## src/rtl/strike_pkg.sv

```systemverilog
// Shared types and default tuning for the multi-channel strike detector.
package strike_pkg;

  typedef enum logic [1:0] {IDLE, ARMED, REFRACT} strike_state_t;

  localparam int DEF_NUM_CH  = 4;
  localparam int DEF_DATA_W  = 16;
  localparam int DEF_THRESH  = -2500;
  localparam int DEF_HYST    = 500;
  localparam int DEF_REFRACT = 8;
  localparam int DEF_CH_W    = (DEF_NUM_CH > 1) ? $clog2(DEF_NUM_CH) : 1;

  typedef struct packed {
    logic [DEF_CH_W-1:0]   ch;
    logic [DEF_DATA_W-1:0] vel;
  } strike_evt_t;

endpackage

```

## src/rtl/strike_channel.sv

```systemverilog
// One sensor channel: arm/peak/release FSM, refractory counter and a
// single-entry pending slot for the completed strike.
module strike_channel
  import strike_pkg::*;
#(
  parameter int DATA_W  = DEF_DATA_W,
  parameter int THRESH  = DEF_THRESH,
  parameter int HYST    = DEF_HYST,
  parameter int REFRACT = DEF_REFRACT
) (
  input  logic                     clk,
  input  logic                     rst,
  input  logic                     valid_i,
  input  logic                     enable_i,
  input  logic                     accept_i,
  input  logic signed [DATA_W-1:0] sample_i,
  output logic                     pend_o,
  output logic [DATA_W-1:0]        vel_o,
  output logic                     armed_o,
  output logic                     drop_o
);

  localparam int CNT_W = (REFRACT > 0) ? $clog2(REFRACT + 1) : 1;
  localparam logic signed [DATA_W:0] THR_X = (DATA_W+1)'(THRESH);
  localparam logic signed [DATA_W:0] REL_X = THR_X + (DATA_W+1)'(HYST);

  // -peak needs one extra bit so the most negative sample maps to 2^(DATA_W-1)
  function automatic logic [DATA_W-1:0] magnitude(input logic signed [DATA_W-1:0] p);
    logic signed [DATA_W:0] neg;
    neg = -$signed({p[DATA_W-1], p});
    return neg[DATA_W-1:0];
  endfunction

  strike_state_t             state_q, state_d;
  logic signed [DATA_W-1:0]  peak_q, peak_d;
  logic [CNT_W-1:0]          cnt_q, cnt_d;
  logic                      pend_q, pend_d;
  logic [DATA_W-1:0]         vel_q, vel_d;
  logic                      post;
  logic                      drop;
  logic [DATA_W-1:0]         vel_new;
  logic signed [DATA_W:0]    sample_x;
  logic signed [DATA_W-1:0]  pmin;

  assign sample_x = {sample_i[DATA_W-1], sample_i};
  assign pmin     = (sample_i < peak_q) ? sample_i : peak_q;

  always_comb begin
    state_d = state_q;
    peak_d  = peak_q;
    cnt_d   = cnt_q;
    post    = 1'b0;
    vel_new = magnitude(pmin);
    if (!enable_i) begin
      state_d = IDLE;
      peak_d  = '0;
      cnt_d   = '0;
    end else if (valid_i) begin
      unique case (state_q)
        IDLE: begin
          if (sample_x < THR_X) begin
            state_d = ARMED;
            peak_d  = sample_i;
          end
        end
        ARMED: begin
          peak_d = pmin;
          if (sample_x >= REL_X) begin
            post = 1'b1;
            if (REFRACT == 0) begin
              state_d = IDLE;
            end else begin
              state_d = strike_pkg::REFRACT;
              cnt_d   = CNT_W'(REFRACT);
            end
          end
        end
        strike_pkg::REFRACT: begin
          // The sample that ends the window is consumed here, never armed on
          if (cnt_q == CNT_W'(1)) begin
            state_d = IDLE;
            cnt_d   = '0;
          end else begin
            cnt_d = cnt_q - CNT_W'(1);
          end
        end
        default: state_d = IDLE;
      endcase
    end
  end

  always_comb begin
    pend_d = pend_q;
    vel_d  = vel_q;
    drop   = 1'b0;
    if (accept_i) pend_d = 1'b0;
    // An accept in the same cycle frees the slot for the new event
    if (post) begin
      if (pend_q && !accept_i) begin
        drop = 1'b1;
      end else begin
        pend_d = 1'b1;
        vel_d  = vel_new;
      end
    end
  end

  always_ff @(posedge clk) begin
    if (rst) begin
      state_q <= IDLE;
      peak_q  <= '0;
      cnt_q   <= '0;
      pend_q  <= 1'b0;
      vel_q   <= '0;
    end else begin
      state_q <= state_d;
      peak_q  <= peak_d;
      cnt_q   <= cnt_d;
      pend_q  <= pend_d;
      vel_q   <= vel_d;
    end
  end

  assign pend_o  = pend_q;
  assign vel_o   = vel_q;
  assign armed_o = (state_q == ARMED);
  assign drop_o  = drop;

endmodule

```

## src/rtl/multi_strike_detector.sv

```systemverilog
// Multi-channel strike detector: per-channel detectors feeding a
// lowest-index-first valid/ready event port.
module multi_strike_detector
  import strike_pkg::*;
#(
  parameter int NUM_CH  = DEF_NUM_CH,
  parameter int DATA_W  = DEF_DATA_W,
  parameter int THRESH  = DEF_THRESH,
  parameter int HYST    = DEF_HYST,
  parameter int REFRACT = DEF_REFRACT,
  parameter int CH_W    = (NUM_CH > 1) ? $clog2(NUM_CH) : 1
) (
  input  logic                     clk,
  input  logic                     rst,
  input  logic                     valid_in,
  input  logic [NUM_CH*DATA_W-1:0] samples,
  input  logic [NUM_CH-1:0]        ch_enable,
  output logic                     strike_valid,
  input  logic                     strike_ready,
  output logic [CH_W-1:0]          strike_ch,
  output logic [DATA_W-1:0]        strike_vel,
  output logic [NUM_CH-1:0]        armed,
  output logic [NUM_CH-1:0]        overflow
);

  logic [NUM_CH-1:0] pend_w;
  logic [NUM_CH-1:0] drop_w;
  logic [NUM_CH-1:0] grant;
  logic [NUM_CH-1:0] accept;
  logic [DATA_W-1:0] vel_w [NUM_CH];
  logic [CH_W-1:0]   sel_ch;
  logic [NUM_CH-1:0] overflow_q, overflow_d;

  for (genvar g = 0; g < NUM_CH; g++) begin : g_ch
    strike_channel #(
      .DATA_W  (DATA_W),
      .THRESH  (THRESH),
      .HYST    (HYST),
      .REFRACT (REFRACT)
    ) u_ch (
      .clk      (clk),
      .rst      (rst),
      .valid_i  (valid_in),
      .enable_i (ch_enable[g]),
      .accept_i (accept[g]),
      .sample_i (samples[g*DATA_W +: DATA_W]),
      .pend_o   (pend_w[g]),
      .vel_o    (vel_w[g]),
      .armed_o  (armed[g]),
      .drop_o   (drop_w[g])
    );
  end

  // Scan high to low so the lowest pending index wins
  always_comb begin
    sel_ch = '0;
    grant  = '0;
    for (int i = NUM_CH - 1; i >= 0; i--) begin
      if (pend_w[i]) begin
        sel_ch   = CH_W'(i);
        grant    = '0;
        grant[i] = 1'b1;
      end
    end
  end

  assign accept       = grant & {NUM_CH{strike_ready}};
  assign strike_valid = |pend_w;
  assign strike_ch    = sel_ch;
  assign strike_vel   = strike_valid ? vel_w[sel_ch] : '0;

  assign overflow_d = overflow_q | drop_w;

  always_ff @(posedge clk) begin
    if (rst) overflow_q <= '0;
    else     overflow_q <= overflow_d;
  end

  assign overflow = overflow_q;

endmodule

```

## config.mk

```make
export PLATFORM = ihp-sg13g2
export DESIGN_NAME = multi_strike_detector
export DESIGN_NICKNAME = d
export VERILOG_FILES = /design/src/rtl/strike_pkg.sv /design/src/rtl/strike_channel.sv /design/src/rtl/multi_strike_detector.sv
export SDC_FILE = /design/constraint.sdc
export NUM_CORES = 1
export LEC_CHECK = 0
export BUFFER_PORTS_ARGS = -buffer_cell sg13g2_buf_4
export CORE_MARGIN = 22
export CORE_UTILIZATION = 56
export DETAILED_ROUTE_END_ITERATION = 7
export HOLD_SLACK_MARGIN = 0.03
export PLACE_DENSITY = 0.79
export REMOVE_ABC_BUFFERS = 1
export SKIP_LAST_GASP = 1
export SYNTH_ARGS = -nofsm -noshare
export SYNTH_HDL_FRONTEND = slang
export SYNTH_HIERARCHICAL = 1
export SYNTH_SLANG_ARGS = --single-unit
```

## constraint.sdc

```tcl
create_clock -name clk -period 1.69 [get_ports clk]
set_clock_uncertainty 0.05 [all_clocks]
set_input_delay 0.2535 -clock clk [delete_from_list [all_inputs] [get_ports clk]]
set_output_delay 0.2535 -clock clk [all_outputs]
set_load 0.005 [all_outputs]
```

Word-level counts from Yosys, hierarchy flattened
Index checks and enable logic that the tools add are counted. Widths: inputs -> output; s select.

$add $sub $neg: 8. $lt $le $gt $ge: 13. Eq/ne operators: 24. Muxes and demuxes: 88. Bitwise logic cells: 11. Reduce and logical (&&, ||, !) cells: 41.

Operators by type and width (number): $mux 16 (11); $pmux 16 s2 (4); $ge 16x12->1 const B (4); $lt 16x13->1 const B (4); $lt 16x16->1 (4); $neg 16->16 (4); $mux 4 (12); $mux 1 (36); $bmux 16 s2 (1); $mux 2 (16); $pmux 4 s2 (4); $pmux 2 s3 (4); $reduce_and 3->1 (8); $eq 4x1->1 const B (4); $ne 2x1->1 const B (8); $reduce_and 4->1 (4); $reduce_bool 2->1 (8); $sub 4x1->4 const B (4); $eq 2x1->1 const B (4); $eq 2x2->1 const B (4); $logic_not 2->1 (4); $ne 2x2->1 const B (4); $not 1->1 (8); $reduce_and 2->1 (4); 8 further kinds (17).

Register bits after elaboration: 160. Input port bits: 72. Output and inout port bits: 27.

Longest topological paths before layout
Gate-level depths: netlist of run 1.

Word-level depth: 10. Depth in mapped cells: 11. Gate-level depth less buffers: 8.

Modules after synthesis
The synthesis of run 1 kept the hierarchy.

By module, submodules not included: strike_channel (g_ch[0].u_ch ...) (instances 3, cells an instance 333, area an instance 4905.9 µm²); strike_channel (g_ch[3].u_ch) (instances 1, cells an instance 327, area an instance 4967.8 µm²); multi_strike_detector (instances 1, cells an instance 100, area an instance 1206.0 µm²).

Least setup slack after synthesis of run 1
OpenSTA, ideal clock, no wires.

Path type: input to register. Start point: in samples[11]. End point: reg g_ch[0].u_ch.peak_q[13]. Library setup time: 0.118 ns. Data arrival time: 1.444 ns. Required time: 1.522 ns. Setup slack: 0.078 ns. Stages: 11. Cell sequence: buf_8 nand2b_1 a221oi_1 a21o_2 nand3_1 a221oi_1 buf_2 o21ai_1 buf_4 mux2_1 and2_1.

Longest elaborated chain between the ends: 3. Elaborated cells on any way between the ends: 6. Those cells by class: order compare (2); eq/ne (1); mux (2); reduce/logical (1).

Ends and longest elaborated chain: start, declared (line multi_strike_detector.sv:16) `input logic [NUM_CH*DATA_W-1:0] samples,`; $lt 16x16->1 or $lt 16x13->1 (tied branches) (line strike_channel.sv:46, strike_channel.sv:61); $mux 16 or $ne 2x1->1 (tied branches); $pmux 16 s2 or $reduce_and 3->1 (tied branches); end signal, assigned (line strike_channel.sv:117) `peak_q <= peak_d;`; end, declared (line strike_channel.sv:35) `logic signed [DATA_W-1:0] peak_q, peak_d;`.

Several ways; a longest one is shown, not always the timed one. A chain may end at the register's enable or synchronous reset.

Worst setup path in the final report of run 1
Start point: reg g_ch[2].u_ch.peak_q[0]. End point: reg g_ch[2].u_ch.vel_q[11].

Longest elaborated chain between the ends: 3.

Ends and longest elaborated chain: start, declared (line strike_channel.sv:35); start signal, assigned (line strike_channel.sv:117); $lt 16x16->1 (line strike_channel.sv:46) `assign pmin = (sample_i < peak_q) ? sample_i : peak_q;`; $mux 16 (*) (line strike_channel.sv:46); $neg 16->16 (*) (line strike_channel.sv:30) `neg = -$signed({p[DATA_W-1], p});`; end signal, assigned (line strike_channel.sv:120) `vel_q <= vel_d;`; end, declared (line strike_channel.sv:38) `logic [DATA_W-1:0] vel_q, vel_d;`.

Every way passes the cells marked *; elsewhere a longest branch is shown, timed or not.

==> impl_metrics.py, run 1 <==
metrics = {
    "run_status": {
        "outcome": "complete, but fails checks",
        "violations": "max-fanout violations",
    },
    "sta": {
        "setup_viol": 0,
        "worst_pin_slew_ps": 318.7,
        "min_period_over_period_pct": 99.29,
        "fin_crit_ps": 1678,
        "finalHoldViolCount": 0,
        "timing.fmax_ghz": 0.5959,
        "slew_violations": 0,
        "relSlewSlack_pct": 87.29,
        "drv_fanout": 1,
        "rsz0062_at_grt": "true",
        "holdWs_ps": 81.86,
    },
    "logic_synthesis": {
        "ys.flop_type": "dfrbpq_1",
        "yosys-top-cells-count": "dfrbpq_1, nor2_1, o21ai_1",
        "synth_top_cell_by_area": "dfrbpq_1",
        "synthCells": 1426,
        "ys_top_cells_by_area": "dfrbpq_1, mux2_1, nor2_1, o21ai_1, a21oi_1",
        "synth.distinct_cells": 37,
        "syn_avg_cell_area_sq_um": 14.65,
        "synth_warnings": 7,
        "ys_ff_latch": 160,
        "yosysTopAreaCellShare_pct": 37.52,
        "syn_area_sq_mm": 0.02089,
        "synth_most_common_cell": "dfrbpq_1",
        "synth.yosys.seq_area_share_pct": 37.52,
    },
    "placed_design": {
        "dpl_cell_area_sq_mm": 0.02488,
        "globalplace.congestion": 0.5035,
        "dp.final_hpwl_microns": 35840,
        "io_buffer_count": 98,
        "dp_cells": 1862,
    },
    "routing": {
        "detail_route.wl_per_cell_microns": 24.21,
        "metal2Wirelength_microns": 26350,
        "vias": 11740,
        "drtIter0Drc": 849,
        "drc": 0,
        "first_pass_iters": 4,
        "highest-signal-layer": "Metal5",
        "ant_nets": 0,
        "wl_metal3_microns": 18240,
        "avgViaCountPerCell": 5.986,
        "wl_microns": 47500,
        "route.metal4.wl_microns": 2903,
    },
    "critical_path": {
        "worstSetupEndpointType": "register",
        "cp_data_arrival_time_ps": 1890,
        "path_class": "reg -> reg",
        "cpMostUsedCell": "a21oi_2",
        "r2r_end": "g_ch[2].u_ch/vel_o[11]",
        "required_ps": 1900,
        "critPathMaxStageDelay_ps": 220,
        "crit_chain": "nor2b_2, a21oi_2, o21ai_1, a21oi_2, a221oi_1, buf_4, mux2_1, nor3_1, a21o_1",
        "critPathMaxFanout": 5,
        "start_kind": "register",
        "slowest_stage": "a221oi_1",
        "ff2ff_path_depth": 9,
        "rrSetupSlack_ps": 10,
        "rr_startpoint": "g_ch[2].u_ch/peak_q[0]",
    },
    "floorplanning": {
        "die_area_sq_mm": 0.05624,
        "coreArea_sq_mm": 0.03647,
        "ios": 99,
        "initial_core_util_pct": 57.29,
        "die_h_microns": 237.2,
        "rows": 50,
        "die_w_microns": 237.2,
        "n_tap_cell": 0,
    },
    "clock_network": {
        "ctsLongestPathBuffers": 3,
        "path_clk_slew_ps": 30,
        "worstSkewPairLatency_ps": 380,
        "cts-root-buf": "buf_8",
        "htree_num_levels": 5,
        "cts_tree": "built",
        "cts.sinks": 160,
        "cts_made_buffers": 49,
    },
    "final_layout": {
        "area_delta_synth_final_pct": 31.40,
        "final_util_pct": 75.28,
        "fin_nets": 2036,
        "drive_above_1_share_pct": 17.23,
        "final_cells": 1962,
        "diodes": 0,
        "fin_area_sq_mm": 0.02745,
    },
    "power": {
        "leakagePower_nw": 756.6,
        "power.density_mw_per_mm2": 391.4,
        "vdd_ir_drop_max_v": 0.005884,
    },
    "hold_path": {
        "holdCritStartpoint": "ch_enable[2]",
        "hold_depth": 3,
        "hold_end": "g_ch[2].u_ch/peak_q[13]",
        "worstHoldPathType": "in -> reg",
    },
    "global_routing": {
        "grt_pass1_vias": 11320,
        "grt_max_degree": 17,
        "grt_pass1_wl_microns": 72350,
        "grt.total_usage_pct": 10.84,
        "grt-ovfl-total": 0,
        "grt_antenna_before_repair": 0,
    },
    "run": {
        "drv_cap": 0,
    },
}
-- per-stage QoR --
| step | power, W | setup WS, ps | TNS, ps |
|---|---|---|---|
| final | 0.01074 | 11.98 | 0 |
| after global routing | 0.01107 | -114.2 | -3682 |
| after CTS | 0.01063 | -23.87 | -211.9 |
| after detailed placement | 0.006487 | -115.5 | -3314 |
| after global placement | 0.006460 | -60.05 | -1081 |
| after floorplan | 0.005987 | -1170 | -96400 |
-- critical path: cells and delay by family (launching register included) --
| kind | cells | cell delay (ps) |
|---|---|---|
| and+or+nand+nor | 2 | 210 |
| DFF | 1 | 200 |
| buffers and inverters | 1 | 190 |
| AOI/OAI and AO/OA | 5 | 730 |
| muxes | 1 | 170 |
-- layout make-up --
type                       count  area, sq um
timing repair buffer         397         4306
multi-input combinational   1133        12270
inverter                      63        344.7
fill                        1633         9016
sequential                   160         7873
clock buffer                  49         1504
tie                          160         1161
-- placed cells by master, fill, tap and decap left out, types with 2 or more instances in the layout --
cell,netlist,routed
a21o_1,15,15
a21o_2,3,3
a21oi_1,102,78
a21oi_2,1,25
a221oi_1,18,18
a22oi_1,32,32
and2_1,68,68
and3_1,23,23
buf_1,32,221
buf_16,2,20
buf_2,14,38
buf_4,7,107
buf_8,10,58
dfrbpq_1,160,141
dfrbpq_2,0,19
dlygate4sd3_1,0,2
inv_1,63,62
mux2_1,100,100
nand2_1,77,75
nand2_2,0,2
nand2b_1,79,79
nand3_1,20,20
nand3b_1,10,10
nand4_1,15,15
nor2_1,141,116
nor2_2,1,26
nor2b_1,67,61
nor2b_2,4,10
nor3_1,93,77
nor3_2,6,22
nor4_1,16,15
nor4_2,6,7
o21ai_1,112,112
or2_1,20,20
or3_1,7,7
or4_1,6,6
tiehi,5,160
xnor2_1,63,63
xor2_1,27,27
-- cells by family after synthesis --
logic type | after synthesis | share of synthesized area (%)
buf+inv | 128 | 5.411
other cells | 5 | 0.1737
flops | 160 | 37.52
mux | 100 | 8.685
simple gates | 660 | 28.56
xor+xnor | 90 | 6.253
compound gates | 283 | 13.39
-- flip-flops by register name (all words and copies together), names as in the netlist --
register,count
overflow,4
g_ch.u_ch/peak_q,64
g_ch.u_ch/cnt_q,16
g_ch.u_ch/pend_o,4
g_ch.u_ch/state_q,8
g_ch.u_ch/vel_o,64
-- metal layers --
layer,global-route usage (%),up-vias
Metal5,0,-
Metal4,0.3788,2
Metal3,15.24,514
Metal2,29.39,5262
Metal1,-,5966
-- worst max path at each step --
stage | end | startpoint | slack (ps)
after CTS | strike_vel[3] | g_ch[0].u_ch/pend_o | -20
final | g_ch[2].u_ch/vel_o[11] | g_ch[2].u_ch/peak_q[0] | 10
after detailed placement | g_ch[2].u_ch/vel_o[2] | samples[43] | -120
after global placement | g_ch[1].u_ch/vel_o[7] | samples[27] | -60
after global routing | g_ch[1].u_ch/peak_q[0] | g_ch[1].u_ch/peak_q[4] | -110
after floorplan | g_ch[0].u_ch/peak_q[0] | samples[11] | -1170
-- power breakdown --
part           internal [W]  total (W)  switching (W)
logic              0.000695    0.00137       0.000673
registers           0.00520    0.00524      0.0000325
clock network       0.00281    0.00414        0.00133
-- repair_timing --
item,4_1_cts,5_1_grt
gates resized for setup,13,121
setup buffers,8,41
endpoints found under the hold margin,3,0
hold buffers,2,0
pin swaps,5,54
endpoints found under the setup margin,26,139
(Power assumes the default switching activity.)
==> run 2, diff against run 1 <==
Settings changed: CELL_PAD_IN_SITES_DETAIL_PLACEMENT set to 0, CELL_PAD_IN_SITES_GLOBAL_PLACEMENT set to 1, CORE_UTILIZATION 56 to 44, PLACE_DENSITY 0.79 to not set, PLACE_DENSITY_LB_ADDON set to 0.1, SKIP_LAST_GASP 1 to not set.
==> run 2 against run 1 <==
Against the previous run: sequential power about the same; combinational power about the same; register-to-register slack is essentially flat; utilization is 16 points lower; global-route usage shrank 1.8 points; highest routed layer unchanged; clock power about the same; design area is 0.72% higher; largest power group unchanged; non-clock buffer count grew 26; the flow still finishes with violations (max-fanout violations); routed wire length rose by 1.0%; cell count grew 1.3%.
==> impl_metrics.py, run 2 (synthesized netlist as in run 1, its figures left out) <==
metrics = {
    "run_status": {
        "outcome": "complete, but fails checks",
        "violations": "max-fanout violations",
    },
    "sta": {
        "worst_pin_slew_ps": 377.5,
        "fin_crit_ps": 1683,
        "fin_tns_setup_ps": 0,
        "drv_fanout": 1,
        "min_period_over_period_pct": 99.60,
        "timing.fmax_ghz": 0.5941,
        "setup_viol": 0,
        "rsz0062_at_grt": "true",
        "relSlewSlack_pct": 84.95,
        "slew_violations": 0,
        "finalHoldViolCount": 0,
    },
    "hold_path": {
        "hold_end": "g_ch[1].u_ch/state_q[0]",
        "holdCritStartpoint": "valid_in",
        "worstHoldPathType": "in -> reg",
        "hold_depth": 3,
    },
    "final_layout": {
        "area_delta_synth_final_pct": 32.35,
        "fin_area_sq_mm": 0.02765,
        "diodes": 0,
        "final_common_cell": "buf_1",
        "final_cell_mix": "buf_1, tiehi, dfrbpq_1",
        "final_util_pct": 59.02,
        "drive_above_1_share_pct": 16.45,
        "fin_nets": 2062,
    },
    "global_routing": {
        "gr-usage-metal3_pct": 13.61,
        "use_metal2_pct": 23.57,
        "grt_pass1_wl_microns": 73360,
        "grt.total_usage_pct": 9.037,
        "grt-ovfl-total": 0,
        "metal4_usage_pct": 0.05704,
        "grt_pass1_vias": 11360,
        "grt_max_degree": 17,
        "grt_antenna_before_repair": 0,
        "top_usage_layer": "Metal2",
    },
    "critical_path": {
        "critPathMaxStageDelay_ps": 200,
        "cp_data_arrival_time_ps": 1890,
        "r2r_end": "g_ch[2].u_ch/peak_q[10]",
        "path_class": "reg -> reg",
        "required_ps": 1890,
        "slowest_stage": "dfrbpq_2",
        "ff2ff_path_depth": 11,
        "critPathMaxFanout": 7,
        "startpoint": "g_ch[2].u_ch/peak_q[11]",
        "start_kind": "register",
        "crit_chain": "nand2b_1, a221oi_1, a21o_2, nand3_1, a221oi_1, buf_2, o21ai_1, buf_8, buf_8, mux2_1, and2_1",
        "rrSetupSlack_ps": 7,
        "rr_startpoint": "g_ch[2].u_ch/peak_q[11]",
        "worstSetupEndpointType": "register",
    },
    "floorplanning": {
        "die_area_sq_mm": 0.06859,
        "ios": 99,
        "coreArea_sq_mm": 0.04685,
        "rows": 57,
        "die_w_microns": 261.9,
        "initial_core_util_pct": 44.60,
        "die_h_microns": 261.9,
        "n_tap_cell": 0,
    },
    "routing": {
        "first_pass_iters": 5,
        "drtIter0Drc": 509,
        "drc": 0,
        "wl_microns": 47970,
        "avgViaCountPerCell": 5.608,
        "vias": 11150,
        "detail_route.wl_per_cell_microns": 24.13,
        "ant_nets": 0,
    },
    "clock_network": {
        "worstSkewPairLatency_ps": 370,
        "cts_tree": "built",
        "path_clk_slew_ps": 30,
        "cts.sinks": 160,
        "cts-root-buf": "buf_8",
        "htree_num_levels": 5,
        "cts_made_buffers": 49,
        "ctsLongestPathBuffers": 3,
    },
    "placed_design": {
        "globalplace.congestion": 0.5147,
        "io_buffer_count": 98,
        "dp.final_hpwl_microns": 38120,
        "dpl_cell_area_sq_mm": 0.02516,
    },
    "run": {
        "drv_cap": 0,
    },
    "power": {
        "vdd_ir_drop_max_v": 0.007550,
        "power.density_mw_per_mm2": 388.3,
        "leakagePower_nw": 1355,
    },
}
[run 2: changes by cell type in the layout (fill, tap and decap cells not counted), moves of 5 or more]
| cell | change |
|---|---|
| nor2_2 | -5 |
| nor2b_2 | -5 |
| a21oi_2 | +6 |
| buf_1 | +29 |
| nor2b_1 | +5 |
| a21oi_1 | -6 |
| nor2_1 | +5 |
[run 2: metrics by stage]
| step | total power, W | hold WS [ps] | std cells | worst slack [ps] |
|---|---|---|---|---|
| final | 0.01074 | 70.11 | 1988 | 6.691 |
| after global routing | 0.01111 | 42.73 | 1988 | -113.7 |
| after CTS | 0.01070 | 40.50 | 1946 | 5.937 |
| after detailed placement | 0.006515 | 246.0 | 1894 | -153.5 |
| after global placement | 0.006506 | 239.2 | 1894 | -86.82 |
| after floorplan | 0.005987 | 216.6 | 1516 | -1170 |
[run 2: worst max-delay path by stage]
stage                                          to  slack (ps)  cells past startpoint
after floorplan            g_ch[0].u_ch/peak_q[0]       -1170                      8
after global placement     g_ch[2].u_ch/peak_q[8]         -90                     12
after detailed placement   g_ch[1].u_ch/peak_q[3]        -150                     12
after CTS                  g_ch[1].u_ch/peak_q[5]           6                     11
after global routing       g_ch[2].u_ch/peak_q[7]        -110                     11
final                     g_ch[2].u_ch/peak_q[10]           7                     11
[run 2: critical path: cells and delay by family (launching register included)]
| family | cells | cell delay (ps) |
|---|---|---|
| buffers and inverters | 3 | 330 |
| DFF | 1 | 200 |
| AOI/OAI and AO/OA | 4 | 580 |
| and+or+nand+nor | 3 | 270 |
| muxes | 1 | 130 |
[run 2: cell type report]
cell class | count | area (sq um)
tie | 160 | 1161
timing repair buffer | 423 | 4525
multi-input combinational | 1133 | 12250
sequential | 160 | 7865
inverter | 63 | 342.9
fill | 2656 | 19200
clock buffer | 49 | 1504
[run 2: what timing repair did]
item / CTS / global route
setup buffers: 2 / 42
gates resized for setup: 25 / 90
hold endpoints to repair: 1 / 1
pin swaps: 8 / 46
hold buffers: 1 / 1
endpoints found under the setup margin: 25 / 128
[run 2: where the power goes]
group	internal (W)	total, W	switching, W
combinational	0.000697	0.00135	0.000655
clock	0.00281	0.00415	0.00134
sequential	0.00520	0.00523	0.0000311
total	0.00871	0.0107	0.00203
[run 2: metal layers]
metal / vias to the layer above / wire, microns
Metal1: 6020 / -
Metal2: 4919 / 27220
Metal3: 208 / 19510
Metal4: 2 / 1228
Metal5: - / 7
